===== config.mk =====
export PLATFORM = ihp-sg13g2
export DESIGN_NAME = bit_stream_serializer
export DESIGN_NICKNAME = d
export VERILOG_FILES = /design/src/rtl/bit_stream_pkg.sv /design/src/rtl/bit_stream_counter.sv /design/src/rtl/bit_stream_serializer.sv
export SDC_FILE = /design/constraint.sdc
export NUM_CORES = 1
export LEC_CHECK = 0
export BUFFER_PORTS_ARGS = -buffer_cell sg13g2_buf_2
export CORE_AREA = 22 22 85 88
export DETAILED_ROUTE_END_ITERATION = 6
export DIE_AREA = 0 0 107 110
export GPL_TIMING_DRIVEN = 0
export SLEW_MARGIN = 0
export SYNTH_ARGS = -nofsm -noshare
export SYNTH_HDL_FRONTEND = slang
export SYNTH_SLANG_ARGS = --single-unit

===== constraint.sdc =====
create_clock -name clk -period 0.92 [get_ports clk]
set_input_delay 0.184 -clock clk [delete_from_list [all_inputs] [get_ports clk]]
set_output_delay 0.184 -clock clk [all_outputs]
set_load 0.01 [all_outputs]

===== src/rtl/bit_stream_pkg.sv =====
// bit_stream_pkg: shared types and sizing helpers for the bit-stream serializer.
//   state_t   : serializer FSM states (IDLE, SHIFT)
//   cnt_w     : bit-counter width for a given data width
//   frame_len : bits per frame, including the parity bit when enabled
//   Optional feature macro: BIT_STREAM_SERIALIZER_PARITY_EN (adds a trailing even-parity bit)
package bit_stream_pkg;

    typedef enum logic {IDLE, SHIFT} state_t;

    function automatic int cnt_w(input int width);
        return $clog2(width + 1);
    endfunction

    function automatic int frame_len(input int width);
`ifdef BIT_STREAM_SERIALIZER_PARITY_EN
        return width + 1;
`else
        return width;
`endif
    endfunction

endpackage


===== src/rtl/bit_stream_counter.sv =====
// bit_stream_counter: loadable down-counter with terminal-count flag.
//   clk        : rising-edge clock
//   reset      : asynchronous active-high reset (count returns to 0)
//   load_i     : load load_val_i this cycle (wins over en_i)
//   en_i       : decrement this cycle; holds at 0 once terminal count is reached
//   load_val_i : value to load
//   tc_o       : count is zero
//   Optional feature macro: BIT_STREAM_SERIALIZER_PARITY_EN (only affects load values chosen by the top)
module bit_stream_counter
    import bit_stream_pkg::*;
#(
    parameter  int WIDTH = 8,
    localparam int CW    = cnt_w(WIDTH)
) (
    input  logic          clk,
    input  logic          reset,
    input  logic          load_i,
    input  logic          en_i,
    input  logic [CW-1:0] load_val_i,
    output logic          tc_o
);

    logic [CW-1:0] cnt_q, cnt_d;

    assign tc_o = cnt_q == '0;

    always_comb cnt_d = load_i ? load_val_i : (en_i && !tc_o) ? cnt_q - CW'(1) : cnt_q;

    always_ff @(posedge clk or posedge reset)
        if (reset) cnt_q <= '0;
        else       cnt_q <= cnt_d;

endmodule


===== src/rtl/bit_stream_serializer.sv =====
// bit_stream_serializer: parallel word to 1-bit stream over a valid/ready handshake.
//   clk       : rising-edge clock
//   reset     : asynchronous active-high reset
//   din       : parallel word, captured when din_valid && din_ready
//   din_valid : din holds a word
//   din_ready : word can be taken this cycle (idle, or last bit of the frame on x)
//   x         : serial bit, forced to 0 when x_valid is low
//   x_valid   : x carries a data (or parity) bit
//   busy      : a frame is in progress
//   Optional feature macro: BIT_STREAM_SERIALIZER_PARITY_EN (even-parity bit after the data bits)
module bit_stream_serializer
    import bit_stream_pkg::*;
#(
    parameter int WIDTH     = 8,
    parameter bit MSB_FIRST = 1'b1
) (
    input  logic             clk,
    input  logic             reset,
    input  logic [WIDTH-1:0] din,
    input  logic             din_valid,
    output logic             din_ready,
    output logic             x,
    output logic             x_valid,
    output logic             busy
);

    localparam int FRAME_LEN = frame_len(WIDTH);
    localparam int CW        = cnt_w(WIDTH);

    state_t           state_q;
    logic [WIDTH-1:0] sreg_q;
    logic             tc, accept, head;

    // Ready at the last bit lets the next word follow with no gap cycle.
    assign din_ready = !reset && (state_q == IDLE || tc);
    assign accept    = din_valid && din_ready;
    assign head      = MSB_FIRST ? sreg_q[WIDTH-1] : sreg_q[0];
    assign x_valid   = state_q == SHIFT;
    assign busy      = x_valid;

    bit_stream_counter #(.WIDTH(WIDTH)) u_cnt (
        .clk        (clk),
        .reset      (reset),
        .load_i     (accept),
        .en_i       (state_q == SHIFT),
        .load_val_i (CW'(FRAME_LEN - 1)),
        .tc_o       (tc)
    );

    always_ff @(posedge clk or posedge reset)
        if (reset) begin
            state_q <= IDLE;
            sreg_q  <= '0;
        end else if (accept) begin
            state_q <= SHIFT;
            sreg_q  <= din;
        end else if (state_q == SHIFT) begin
            state_q <= tc ? IDLE : SHIFT;
            sreg_q  <= MSB_FIRST ? sreg_q << 1 : sreg_q >> 1;
        end

`ifdef BIT_STREAM_SERIALIZER_PARITY_EN
    logic par_q;

    // The terminal-count cycle of a parity frame carries the parity bit.
    assign x = x_valid && (tc ? par_q : head);

    always_ff @(posedge clk or posedge reset)
        if (reset)       par_q <= 1'b0;
        else if (accept) par_q <= ^din;
`else
    assign x = x_valid && head;
`endif

endmodule

==> results.py, run 1 <==
metrics = {
    "sta": {
        "relSlewSlack_pct": 90.7,
        "rsz0062_at_grt": "yes",
        "whs_ns": 0.178,
        "hold_violations": 0,
        "fin_ws_ns": -0.0624,
        "fin_tns_setup_ns": -0.290,
        "finClkSkew_ns": 0.000772,
        "drv_slew": 0,
        "min_period_ns": 0.982,
        "fin_crit_sh_pct": 107,
        "drv_fanout": 0,
        "max_clock_freq_mhz": 1020,
        "worst_pin_slew_ns": 0.233,
        "setup_viol": 8,
    },
    "yosys": {
        "ys_types": 21,
        "yosysWarningCount": 1,
        "syn-num-nets": 93,
        "syn-cell-area_um2": 1350,
        "yosysSeqAreaShare_pct": 47.2,
        "avgSynthCellArea_um2": 16.4,
        "synth_cells": 82,
        "ys_ff_latch": 13,
    },
    "floorplan": {
        "initial_core_util_pct": 33.4,
        "die_h_um": 110,
        "core_um2": 4040,
        "io_pins": 15,
        "tap-cell-count": 0,
        "die_w_um": 107,
        "rows": 17,
        "die_area_um2": 11800,
    },
    "placement": {
        "place_ws_ns": -0.344,
        "gp_congestion": 0.493,
        "port_buffers": 14,
        "hpwl_mm": 2.08,
        "placed_area_um2": 1510,
    },
    "status": {
        "violations": "negative setup slack",
        "outcome": "finished with violations",
    },
    "routing": {
        "metal4_length_um": 152,
        "wl_metal3_mm": 1.24,
        "wl_mm": 2.94,
        "dr_total_vias": 700,
        "drt_iter0_drc": 56,
        "drtAntennaViolNets": 0,
        "wl_per_cell_um": 25.1,
        "wl_metal2_mm": 1.54,
        "viasPerCell": 5.98,
        "drc": 0,
        "drt-pass1-iter-count": 4,
    },
    "cts": {
        "cts_buffers": 3,
        "cts_tree": "built",
        "htree_levels": 1,
        "insertion_delay_ns": 0.18,
        "clk_pin_slew_ns": 0.07,
        "cts-root-buf": "buf_2",
        "clock_path_buffers": 2,
        "numClockSinks": 13,
    },
    "setup_path": {
        "cp-start-kind": "register",
        "critPathArrivalTime_ns": 1.03,
        "critPathMaxFanout": 7,
        "end_kind": "register",
        "rrSetupSlack_ns": -0.06,
        "crit_type": "register to register",
        "required_ns": 0.97,
    },
    "grt": {
        "antenna_found_initial": 0,
        "grt_pass1_vias": 688,
        "grt_pass1_wl_mm": 4.32,
        "grt_util_all_layers_pct": 3.49,
        "grt_overflow_total": 0,
        "grt_max_degree": 9,
    },
    "power_and_ir_drop": {
        "ir_drop_v": 0.00850,
        "powerDensity_nw_per_um2": 1340,
        "leakage_nw": 155,
    },
    "final_layout": {
        "fin_nets": 129,
        "fillerInstances": 258,
        "diodes": 0,
        "design_area_um2": 1670,
        "layout-drive-gt1-share_pct": 26.5,
        "areaGrowthSynthToFinish_pct": 23.8,
        "mostFrequentLayoutCell": "buf_2",
        "final_cell_mix": "19 x buf_2, 17 x inv_1, 17 x buf_1",
    },
    "run": {
        "maxCapViolations": 0,
    },
    "worst_hold_path": {
        "hp-class": "input pin to register",
    },
}
[cells in the mapped netlist (all sizes together)]
| master | number | share of area (%) |
|---|---|---|
| mux2 | 9 | 12 |
| buf | 4 | 3.4 |
| inv | 17 | 6.9 |
| nand3 | 1 | 0.67 |
| nor2 | 6 | 3.2 |
| a21oi | 2 | 1.7 |
| nor3 | 8 | 5.4 |
| nand2 | 1 | 0.54 |
| a221oi | 7 | 7.5 |
| or4 | 1 | 1.1 |
| and2 | 1 | 0.67 |
| nor2b | 2 | 1.6 |
| nand2b | 1 | 0.67 |
| nor4 | 1 | 1.6 |
| a22oi | 2 | 1.6 |
| o21ai | 5 | 3.4 |
| or2 | 1 | 0.67 |
| dfrbpq | 13 | 47 |
[critical path: stages (launching register included)]
cell,delay [ns]
dfrbpq_2,0.23
buf_1,0.08
or4_1,0.19
buf_1,0.15
nor3_1,0.15
a221oi_1,0.06
[logic make-up (layout without fill, tap and decap cells)]
logic type,count (synthesis),count (layout),synth area share (%)
AND/OR/NAND/NOR,23,23,16.2
multiplexers,9,9,12.1
AO/OA/AOI/OAI,16,16,14.3
buffers and inverters,21,56,10.2
flip-flops,13,13,47.2
[layer usage]
layer | vias up | GRT usage, % | share of wire, %
Metal3 | 28 | 5.48 | 42
Metal2 | 309 | 8.82 | 52
Metal1 | 363 | - | -
Metal5 | - | 0 | 0
Metal4 | 0 | 0 | 5.2
[state kept, by name (all words and copies together) (netlist names)]
name / flops
busy: 1
sreg_q: 8
u_cnt.cnt_q: 4
[final cells by class]
cell class              instances  area, um2  share of cell area (%)
flip-flops and latches         13        646                    38.7
multi-input cells              48        577                    34.6
repair buffers                 31        254                    15.2
inverters                      17       98.0                    5.87
plain buffers                   4       61.7                    3.70
clock buffers                   3       27.2                    1.63
clock inverters                 1       5.44                   0.326
[stage by stage]
step / total power (W) / std cells / utilization, %
6_report: 0.00224 / 117 / 41.3
5_1_grt: 0.00238 / 117 / 41.3
4_1_cts: 0.00212 / 110 / 39.5
3_5_place_dp: 0.00189 / 101 / 37.4
3_3_place_gp: 0.00184 / 96 / 36.5
2_1_floorplan: 0.00168 / 82 / -
[path summary, 6_finish.rpt]
check | depth (start not counted) | endpoint | from
min | 3 | sreg_q[0]$_DFFE_PP0P_ | din[0]
min reg2reg | 2 | sreg_q[0]$_DFFE_PP0P_ | sreg_q[0]$_DFFE_PP0P_
min in group asynchronous | 3 | u_cnt.cnt_q[1]$_DFFE_PP0P_ | reset
max in group asynchronous | 3 | sreg_q[0]$_DFFE_PP0P_ | reset
max reg2reg | 5 | sreg_q[7]$_DFFE_PP0P_ | u_cnt.cnt_q[2]$_DFFE_PP0P_
max | 5 | sreg_q[7]$_DFFE_PP0P_ | u_cnt.cnt_q[2]$_DFFE_PP0P_
[power breakdown]
part / internal, W / switching, W
sequential: 0.00110 / 0.0000978
combinational: 0.000428 / 0.000422
clock: 0.0000690 / 0.000120
[timing repair]
action / 4_1_cts / 5_1_grt
hold buffers: 0 / 0
setup buffers: 5 / 7
cloned: 0 / 0
hold endpoints to repair: 0 / 0
resized for setup: 8 / 4
pin swaps: 3 / 6
setup endpoints to repair: 10 / 9
Note: power is estimated with default switching activity, not from simulation.
==> run 2: changes to the inputs <==
--- a/config.mk
+++ b/config.mk
@@ -5,6 +5,7 @@
 export SDC_FILE = /design/constraint.sdc
 export NUM_CORES = 1
 export LEC_CHECK = 0
+export ABC_AREA = 1
 export BUFFER_PORTS_ARGS = -buffer_cell sg13g2_buf_2
 export CORE_AREA = 22 22 85 88
 export DETAILED_ROUTE_END_ITERATION = 6
==> results.py, run 2 <==
metrics = {
    "floorplan": {
        "tap-cell-count": 0,
        "die_w_um": 107,
        "io_pins": 15,
        "core_um2": 4040,
        "die_h_um": 110,
        "die_area_um2": 11800,
        "rows": 17,
        "initial_core_util_pct": 31.0,
    },
    "routing": {
        "wl_mm": 2.83,
        "drt_iter0_drc": 42,
        "drtAntennaViolNets": 0,
        "viasPerCell": 5.45,
        "drt-pass1-iter-count": 4,
        "wl_metal3_mm": 1.24,
        "drc": 0,
        "dr_total_vias": 698,
        "top_layer_used": "Metal4",
        "wl_metal2_mm": 1.51,
        "metal4_length_um": 87,
        "wl_per_cell_um": 22.1,
    },
    "power_and_ir_drop": {
        "seqPwrFrac_pct": 51.1,
        "swShare_pct": 29.5,
        "powerDensity_nw_per_um2": 1340,
        "p_clk_share_pct": 8.4,
        "pwr-share-comb_pct": 40.5,
        "power.switching_w": 0.000679,
        "ir_drop_v": 0.00958,
        "p_int_w": 0.00162,
        "leakage_nw": 152,
        "power_w": 0.00230,
    },
    "grt": {
        "grt_pass1_vias": 748,
        "grt_pass1_wl_mm": 4.50,
        "antenna_found_initial": 0,
        "grt_overflow_total": 0,
        "grt_util_all_layers_pct": 3.46,
        "grt_max_degree": 9,
    },
    "cts": {
        "cts_buffers": 3,
        "insertion_delay_ns": 0.18,
        "cts-root-buf": "buf_2",
        "numClockSinks": 13,
        "clock_path_buffers": 2,
        "cts_tree": "built",
        "htree_levels": 1,
        "clk_pin_slew_ns": 0.08,
        "cts_hold_buffers": 0,
    },
    "final_layout": {
        "areaGrowthSynthToFinish_pct": 36.6,
        "regMostFlops": "sreg_q",
        "final_cell_mix": "30 x nand2_1, 19 x buf_2, 17 x buf_1",
        "largest_reg_flops": 8,
        "fin_nets": 140,
        "fin_util_pct": 42.4,
        "mostFrequentLayoutCell": "nand2_1",
        "design_area_um2": 1710,
        "layout-drive-gt1-share_pct": 33.6,
        "diodes": 0,
    },
    "worst_hold_path": {
        "hp-class": "input pin to register",
        "hp-start": "din[0]",
    },
    "yosys": {
        "synth_comb_area_leader": "simple AND/OR/NAND/NOR gates",
        "synth.area.mux_share_pct": 0,
        "synth_top_area_share_pct": 50.8,
        "ys_types": 17,
        "yosysWarningCount": 1,
        "ys_ff_latch": 13,
        "synth_simple_gate_area_share_pct": 37.0,
        "yosysSeqAreaShare_pct": 50.8,
        "synth-main-ff-cell": "dfrbpq_1",
        "synthTopCellsByArea": "dfrbpq_1 51%, nand2_1 21%, nand4_1 6.1%, inv_1 4.8%, nand3_1 4.3%",
        "avgSynthCellArea_um2": 13.9,
        "syn-cell-area_um2": 1250,
        "synth_common_cells": "36 x nand2_1, 13 x dfrbpq_1, 11 x inv_1",
        "synth-xor-area-share_pct": 0,
        "synth_cells": 90,
        "synth_area_leader_cell": "dfrbpq_1",
        "syn-num-nets": 101,
        "synth.most_common_cell": "nand2_1",
        "synth_compound_area_share_pct": 3.76,
    },
    "placement": {
        "place_ws_ns": -0.400,
        "port_buffers": 13,
        "placed_area_um2": 1430,
        "gp_congestion": 0.466,
        "hpwl_mm": 1.95,
    },
    "sta": {
        "rsz0062_at_grt": "yes",
        "setup_viol": 14,
        "fin_crit_sh_pct": 119,
        "fin_ws_ns": -0.179,
        "min_period_ns": 1.10,
        "max_clock_freq_mhz": 910,
        "worst_pin_slew_ns": 0.193,
        "fin_tns_setup_ns": -2.05,
        "drv_slew": 0,
        "hold_violations": 0,
        "drv_fanout": 0,
        "relSlewSlack_pct": 92.3,
        "finClkSkew_ns": 0.00255,
    },
    "setup_path": {
        "crit_path_top_delay_cell": "dfrbpq_2",
        "crit_type": "register to register",
        "critPathMaxStageDelay_ns": 0.21,
        "required_ns": 0.99,
        "critPathArrivalTime_ns": 1.17,
        "r2r_start": "u_cnt.cnt_q[0]$_DFFE_PP0P_",
        "cp-start-kind": "register",
        "crit_top_cell": "nand2_2",
        "end_kind": "register",
        "critPathMaxFanout": 8,
        "path_cells": "nor2_2 > nand3_1 > buf_1 > nand2_2 > buf_2 > buf_8 > nand4_1 > nand2_2 > nand2_1",
        "crit_path_start": "u_cnt.cnt_q[0]$_DFFE_PP0P_",
    },
    "run": {
        "maxCapViolations": 0,
    },
    "status": {
        "violations": "negative setup slack",
        "outcome": "finished with violations",
    },
}
[run 2: cell count changes in the layout (fill, tap and decap cells not counted), moves of 5 or more]
cell and delta:
nor3_1 -8, nand2_2 +7, inv_1 -7, nor2_1 -5, nand3_1 +5, mux2_1 -9, nand4_1 +7, a221oi_1 -7
nand2_1 +29
[run 2: layer usage]
| metal | vias to the layer above | track usage, % |
|---|---|---|
| Metal5 | - | 0 |
| Metal4 | 0 | 0.204 |
| Metal3 | 19 | 5.19 |
| Metal2 | 306 | 8.86 |
| Metal1 | 373 | - |
[run 2: kinds of logic (layout without fill, tap and decap cells)]
kind of cell	count (synthesis)	count (layout)
AND/OR/NAND/NOR	56	56
flip-flops	13	13
buffers and inverters	16	54
AO/OA/AOI/OAI	5	5
[run 2: area by class of cell]
| class | instances | area (um2) |
|---|---|---|
| buffer | 5 | 45.4 |
| clock buffer | 3 | 27.2 |
| clock inverter | 1 | 5.44 |
| fill | 272 | 2330 |
| inverter | 11 | 63.5 |
| multi-input combinational | 61 | 548 |
| sequential | 13 | 646 |
| timing repair buffer | 34 | 377 |
[run 2: final timing paths]
| kind | to | slack [ns] | cells past startpoint |
|---|---|---|---|
| min reg2reg | u_cnt.cnt_q[3]$_DFFE_PP0P_ | 0.30 | 1 |
| min | sreg_q[0]$_DFFE_PP0P_ | 0.17 | 3 |
| min in group asynchronous | u_cnt.cnt_q[2]$_DFFE_PP0P_ | 0.32 | 3 |
| max in group asynchronous | sreg_q[5]$_DFFE_PP0P_ | 0.34 | 4 |
| max | sreg_q[5]$_DFFE_PP0P_ | -0.18 | 9 |
| max reg2reg | sreg_q[5]$_DFFE_PP0P_ | -0.18 | 9 |
[run 2: power groups by stage]
stage | logic, W | clock network, W | registers (W)
after floorplan | 0.000413 | 0 | 0.00117
after global placement | 0.000573 | 0 | 0.00118
after detailed placement | 0.000629 | 0 | 0.00119
after CTS | 0.000820 | 0.000198 | 0.00118
after global routing | 0.00103 | 0.000217 | 0.00119
final | 0.000933 | 0.000194 | 0.00118
[run 2: per-stage QoR]
| step | hold WS, ns | cells |
|---|---|---|
| 6_report | 0.174 | 128 |
| 5_1_grt | 0.178 | 128 |
| 4_1_cts | 0.172 | 126 |
| 3_5_place_dp | 0.284 | 111 |
| 3_3_place_gp | 0.277 | 103 |
| 2_1_floorplan | 0.264 | 90 |
[run 2: critical path, delay by kind of cell (launching register included)]
| family | cells | cell delay (ns) |
|---|---|---|
| buffers and inverters | 3 | 0.30 |
| flip-flops | 1 | 0.21 |
| AND/OR/NAND/NOR | 6 | 0.49 |
[run 2: timing repair]
action	4_1_cts	5_1_grt
resized for setup	14	13
setup buffers	11	4
endpoints found under the setup margin	13	15
pin swaps	2	5
==> run 3: changes to the inputs <==
--- a/config.mk
+++ b/config.mk
@@ -8,6 +8,7 @@
 export ABC_AREA = 1
 export BUFFER_PORTS_ARGS = -buffer_cell sg13g2_buf_2
 export CORE_AREA = 22 22 85 88
+export CTS_BUF_LIST = sg13g2_buf_4
 export DETAILED_ROUTE_END_ITERATION = 6
 export DIE_AREA = 0 0 107 110
 export GPL_TIMING_DRIVEN = 0
==> results.py, run 3 (same netlist as run 2, synthesis figures left out) <==
metrics = {
    "sta": {
        "drv_fanout": 0,
        "fin_tns_setup_ns": -1.73,
        "min_period_ns": 1.07,
        "fin_ws_ns": -0.152,
        "max_clock_freq_mhz": 933,
        "rsz0062_at_grt": "yes",
        "finClkSkew_ns": 0.00209,
        "worst_pin_slew_ns": 0.200,
        "drv_slew": 0,
        "relSlewSlack_pct": 92.0,
        "setup_viol": 13,
        "hold_violations": 0,
        "fin_crit_sh_pct": 117,
        "whs_ns": 0.180,
    },
    "status": {
        "outcome": "finished with violations",
        "violations": "negative setup slack",
    },
    "grt": {
        "antenna_found_initial": 0,
        "grt_max_degree": 9,
        "grt_overflow_total": 0,
        "grt_pass1_wl_mm": 4.50,
        "grt_util_all_layers_pct": 3.47,
        "grt_pass1_vias": 736,
    },
    "final_layout": {
        "areaGrowthSynthToFinish_pct": 38.6,
        "regMostFlops": "sreg_q",
        "regArea_um2": 644,
        "fillerInstances": 267,
        "mostFrequentLayoutCell": "nand2_1",
        "largest_reg_flops": 8,
        "fin_cells": 129,
        "diodes": 0,
        "design_area_um2": 1740,
        "fin_nets": 141,
        "multi_input_area_um2": 552,
        "final_cell_mix": "28 x nand2_1, 18 x buf_1, 16 x buf_2",
        "layout-drive-gt1-share_pct": 33.3,
    },
    "floorplan": {
        "initial_core_util_pct": 31.0,
        "die_w_um": 107,
        "die_area_um2": 11800,
        "rows": 17,
        "core_um2": 4040,
        "tap-cell-count": 0,
        "die_h_um": 110,
        "io_pins": 15,
    },
    "power_and_ir_drop": {
        "powerDensity_nw_per_um2": 1370,
        "leakage_nw": 151,
        "ir_drop_v": 0.00555,
    },
    "routing": {
        "metal4_length_um": 69,
        "drt_iter0_drc": 60,
        "wl_mm": 2.82,
        "viasPerCell": 5.54,
        "wl_per_cell_um": 21.8,
        "dr_total_vias": 715,
        "wl_metal3_mm": 1.26,
        "drt-pass1-iter-count": 4,
        "drtAntennaViolNets": 0,
        "top_layer_used": "Metal4",
        "drc": 0,
        "wl_metal2_mm": 1.48,
    },
    "setup_path": {
        "end_kind": "register",
        "required_ns": 0.98,
        "critPathMaxFanout": 7,
        "critPathArrivalTime_ns": 1.13,
        "cp-start-kind": "register",
        "crit_type": "register to register",
    },
    "cts": {
        "clock_path_buffers": 2,
        "insertion_delay_ns": 0.18,
        "cts_hold_buffers": 0,
        "cts-root-buf": "buf_4",
        "clk_pin_slew_ns": 0.05,
        "htree_levels": 1,
        "cts_buffers": 3,
        "cts_tree": "built",
        "numClockSinks": 13,
    },
    "run": {
        "maxCapViolations": 0,
    },
    "placement": {
        "placed_area_um2": 1430,
        "place_ws_ns": -0.400,
        "gp_congestion": 0.466,
        "place_inst": 111,
        "hpwl_mm": 1.95,
        "port_buffers": 13,
    },
    "worst_hold_path": {
        "hp-class": "input pin to register",
    },
}
-- run 3: cell types whose count changed in the layout (fill, tap and decap cells not counted), sizes merged --
cell,change
buf,+1
-- run 3: final timing paths --
check	slack, ns	startpoint	end	cells past startpoint
min reg2reg	0.29	u_cnt.cnt_q[3]$_DFFE_PP0P_	u_cnt.cnt_q[3]$_DFFE_PP0P_	1
min in group asynchronous	0.32	reset	u_cnt.cnt_q[2]$_DFFE_PP0P_	3
max reg2reg	-0.15	u_cnt.cnt_q[0]$_DFFE_PP0P_	u_cnt.cnt_q[0]$_DFFE_PP0P_	9
min	0.18	din[0]	sreg_q[0]$_DFFE_PP0P_	3
max in group asynchronous	0.35	reset	sreg_q[4]$_DFFE_PP0P_	4
max	-0.15	u_cnt.cnt_q[0]$_DFFE_PP0P_	u_cnt.cnt_q[0]$_DFFE_PP0P_	9
-- run 3: report_power, final --
| part | internal, W | switching [W] | total, W |
|---|---|---|---|
| Clock | 0.000124 | 0.000128 | 0.000252 |
| Sequential | 0.00110 | 0.0000929 | 0.00120 |
| Combinational | 0.000458 | 0.000465 | 0.000924 |
-- run 3: metrics by stage --
step	total power [W]	util (%)
5_1_grt	0.00250	43.0
3_3_place_gp	0.00176	34.0
6_report	0.00237	43.0
4_1_cts	0.00227	40.8
3_5_place_dp	0.00182	35.4
2_1_floorplan	0.00158	-
-- run 3: routing by layer --
metal	track usage, %	up-vias
Metal5	0	-
Metal4	0	0
Metal3	5.16	16
Metal2	9.15	322
Metal1	-	377
-- run 3: final cells by class --
class / instances / share of cell area, %
buffer: 5 / 2.61
clock buffer: 3 / 2.51
clock inverter: 1 / 0.313
inverter: 11 / 3.65
multi-input combinational: 61 / 31.7
sequential: 13 / 37.1
timing repair buffer: 35 / 22.1
-- run 3: repair_timing --
action	4_1_cts	5_1_grt
gates cloned	0	0
hold endpoints to repair	0	0
setup buffers	11	5
pin swaps	2	4
setup endpoints to repair	13	15
gates resized for setup	14	13
-- run 3: worst max-delay path, cell delays in order, from the launching register on --
cell and delay (ns):
dfrbpq_2 0.20, nor2_2 0.08, nand3_1 0.11, buf_2 0.10, nand2_2 0.04, nand3_1 0.11, buf_4 0.13, buf_16 0.08
buf_8 0.07, nand3b_1 0.04
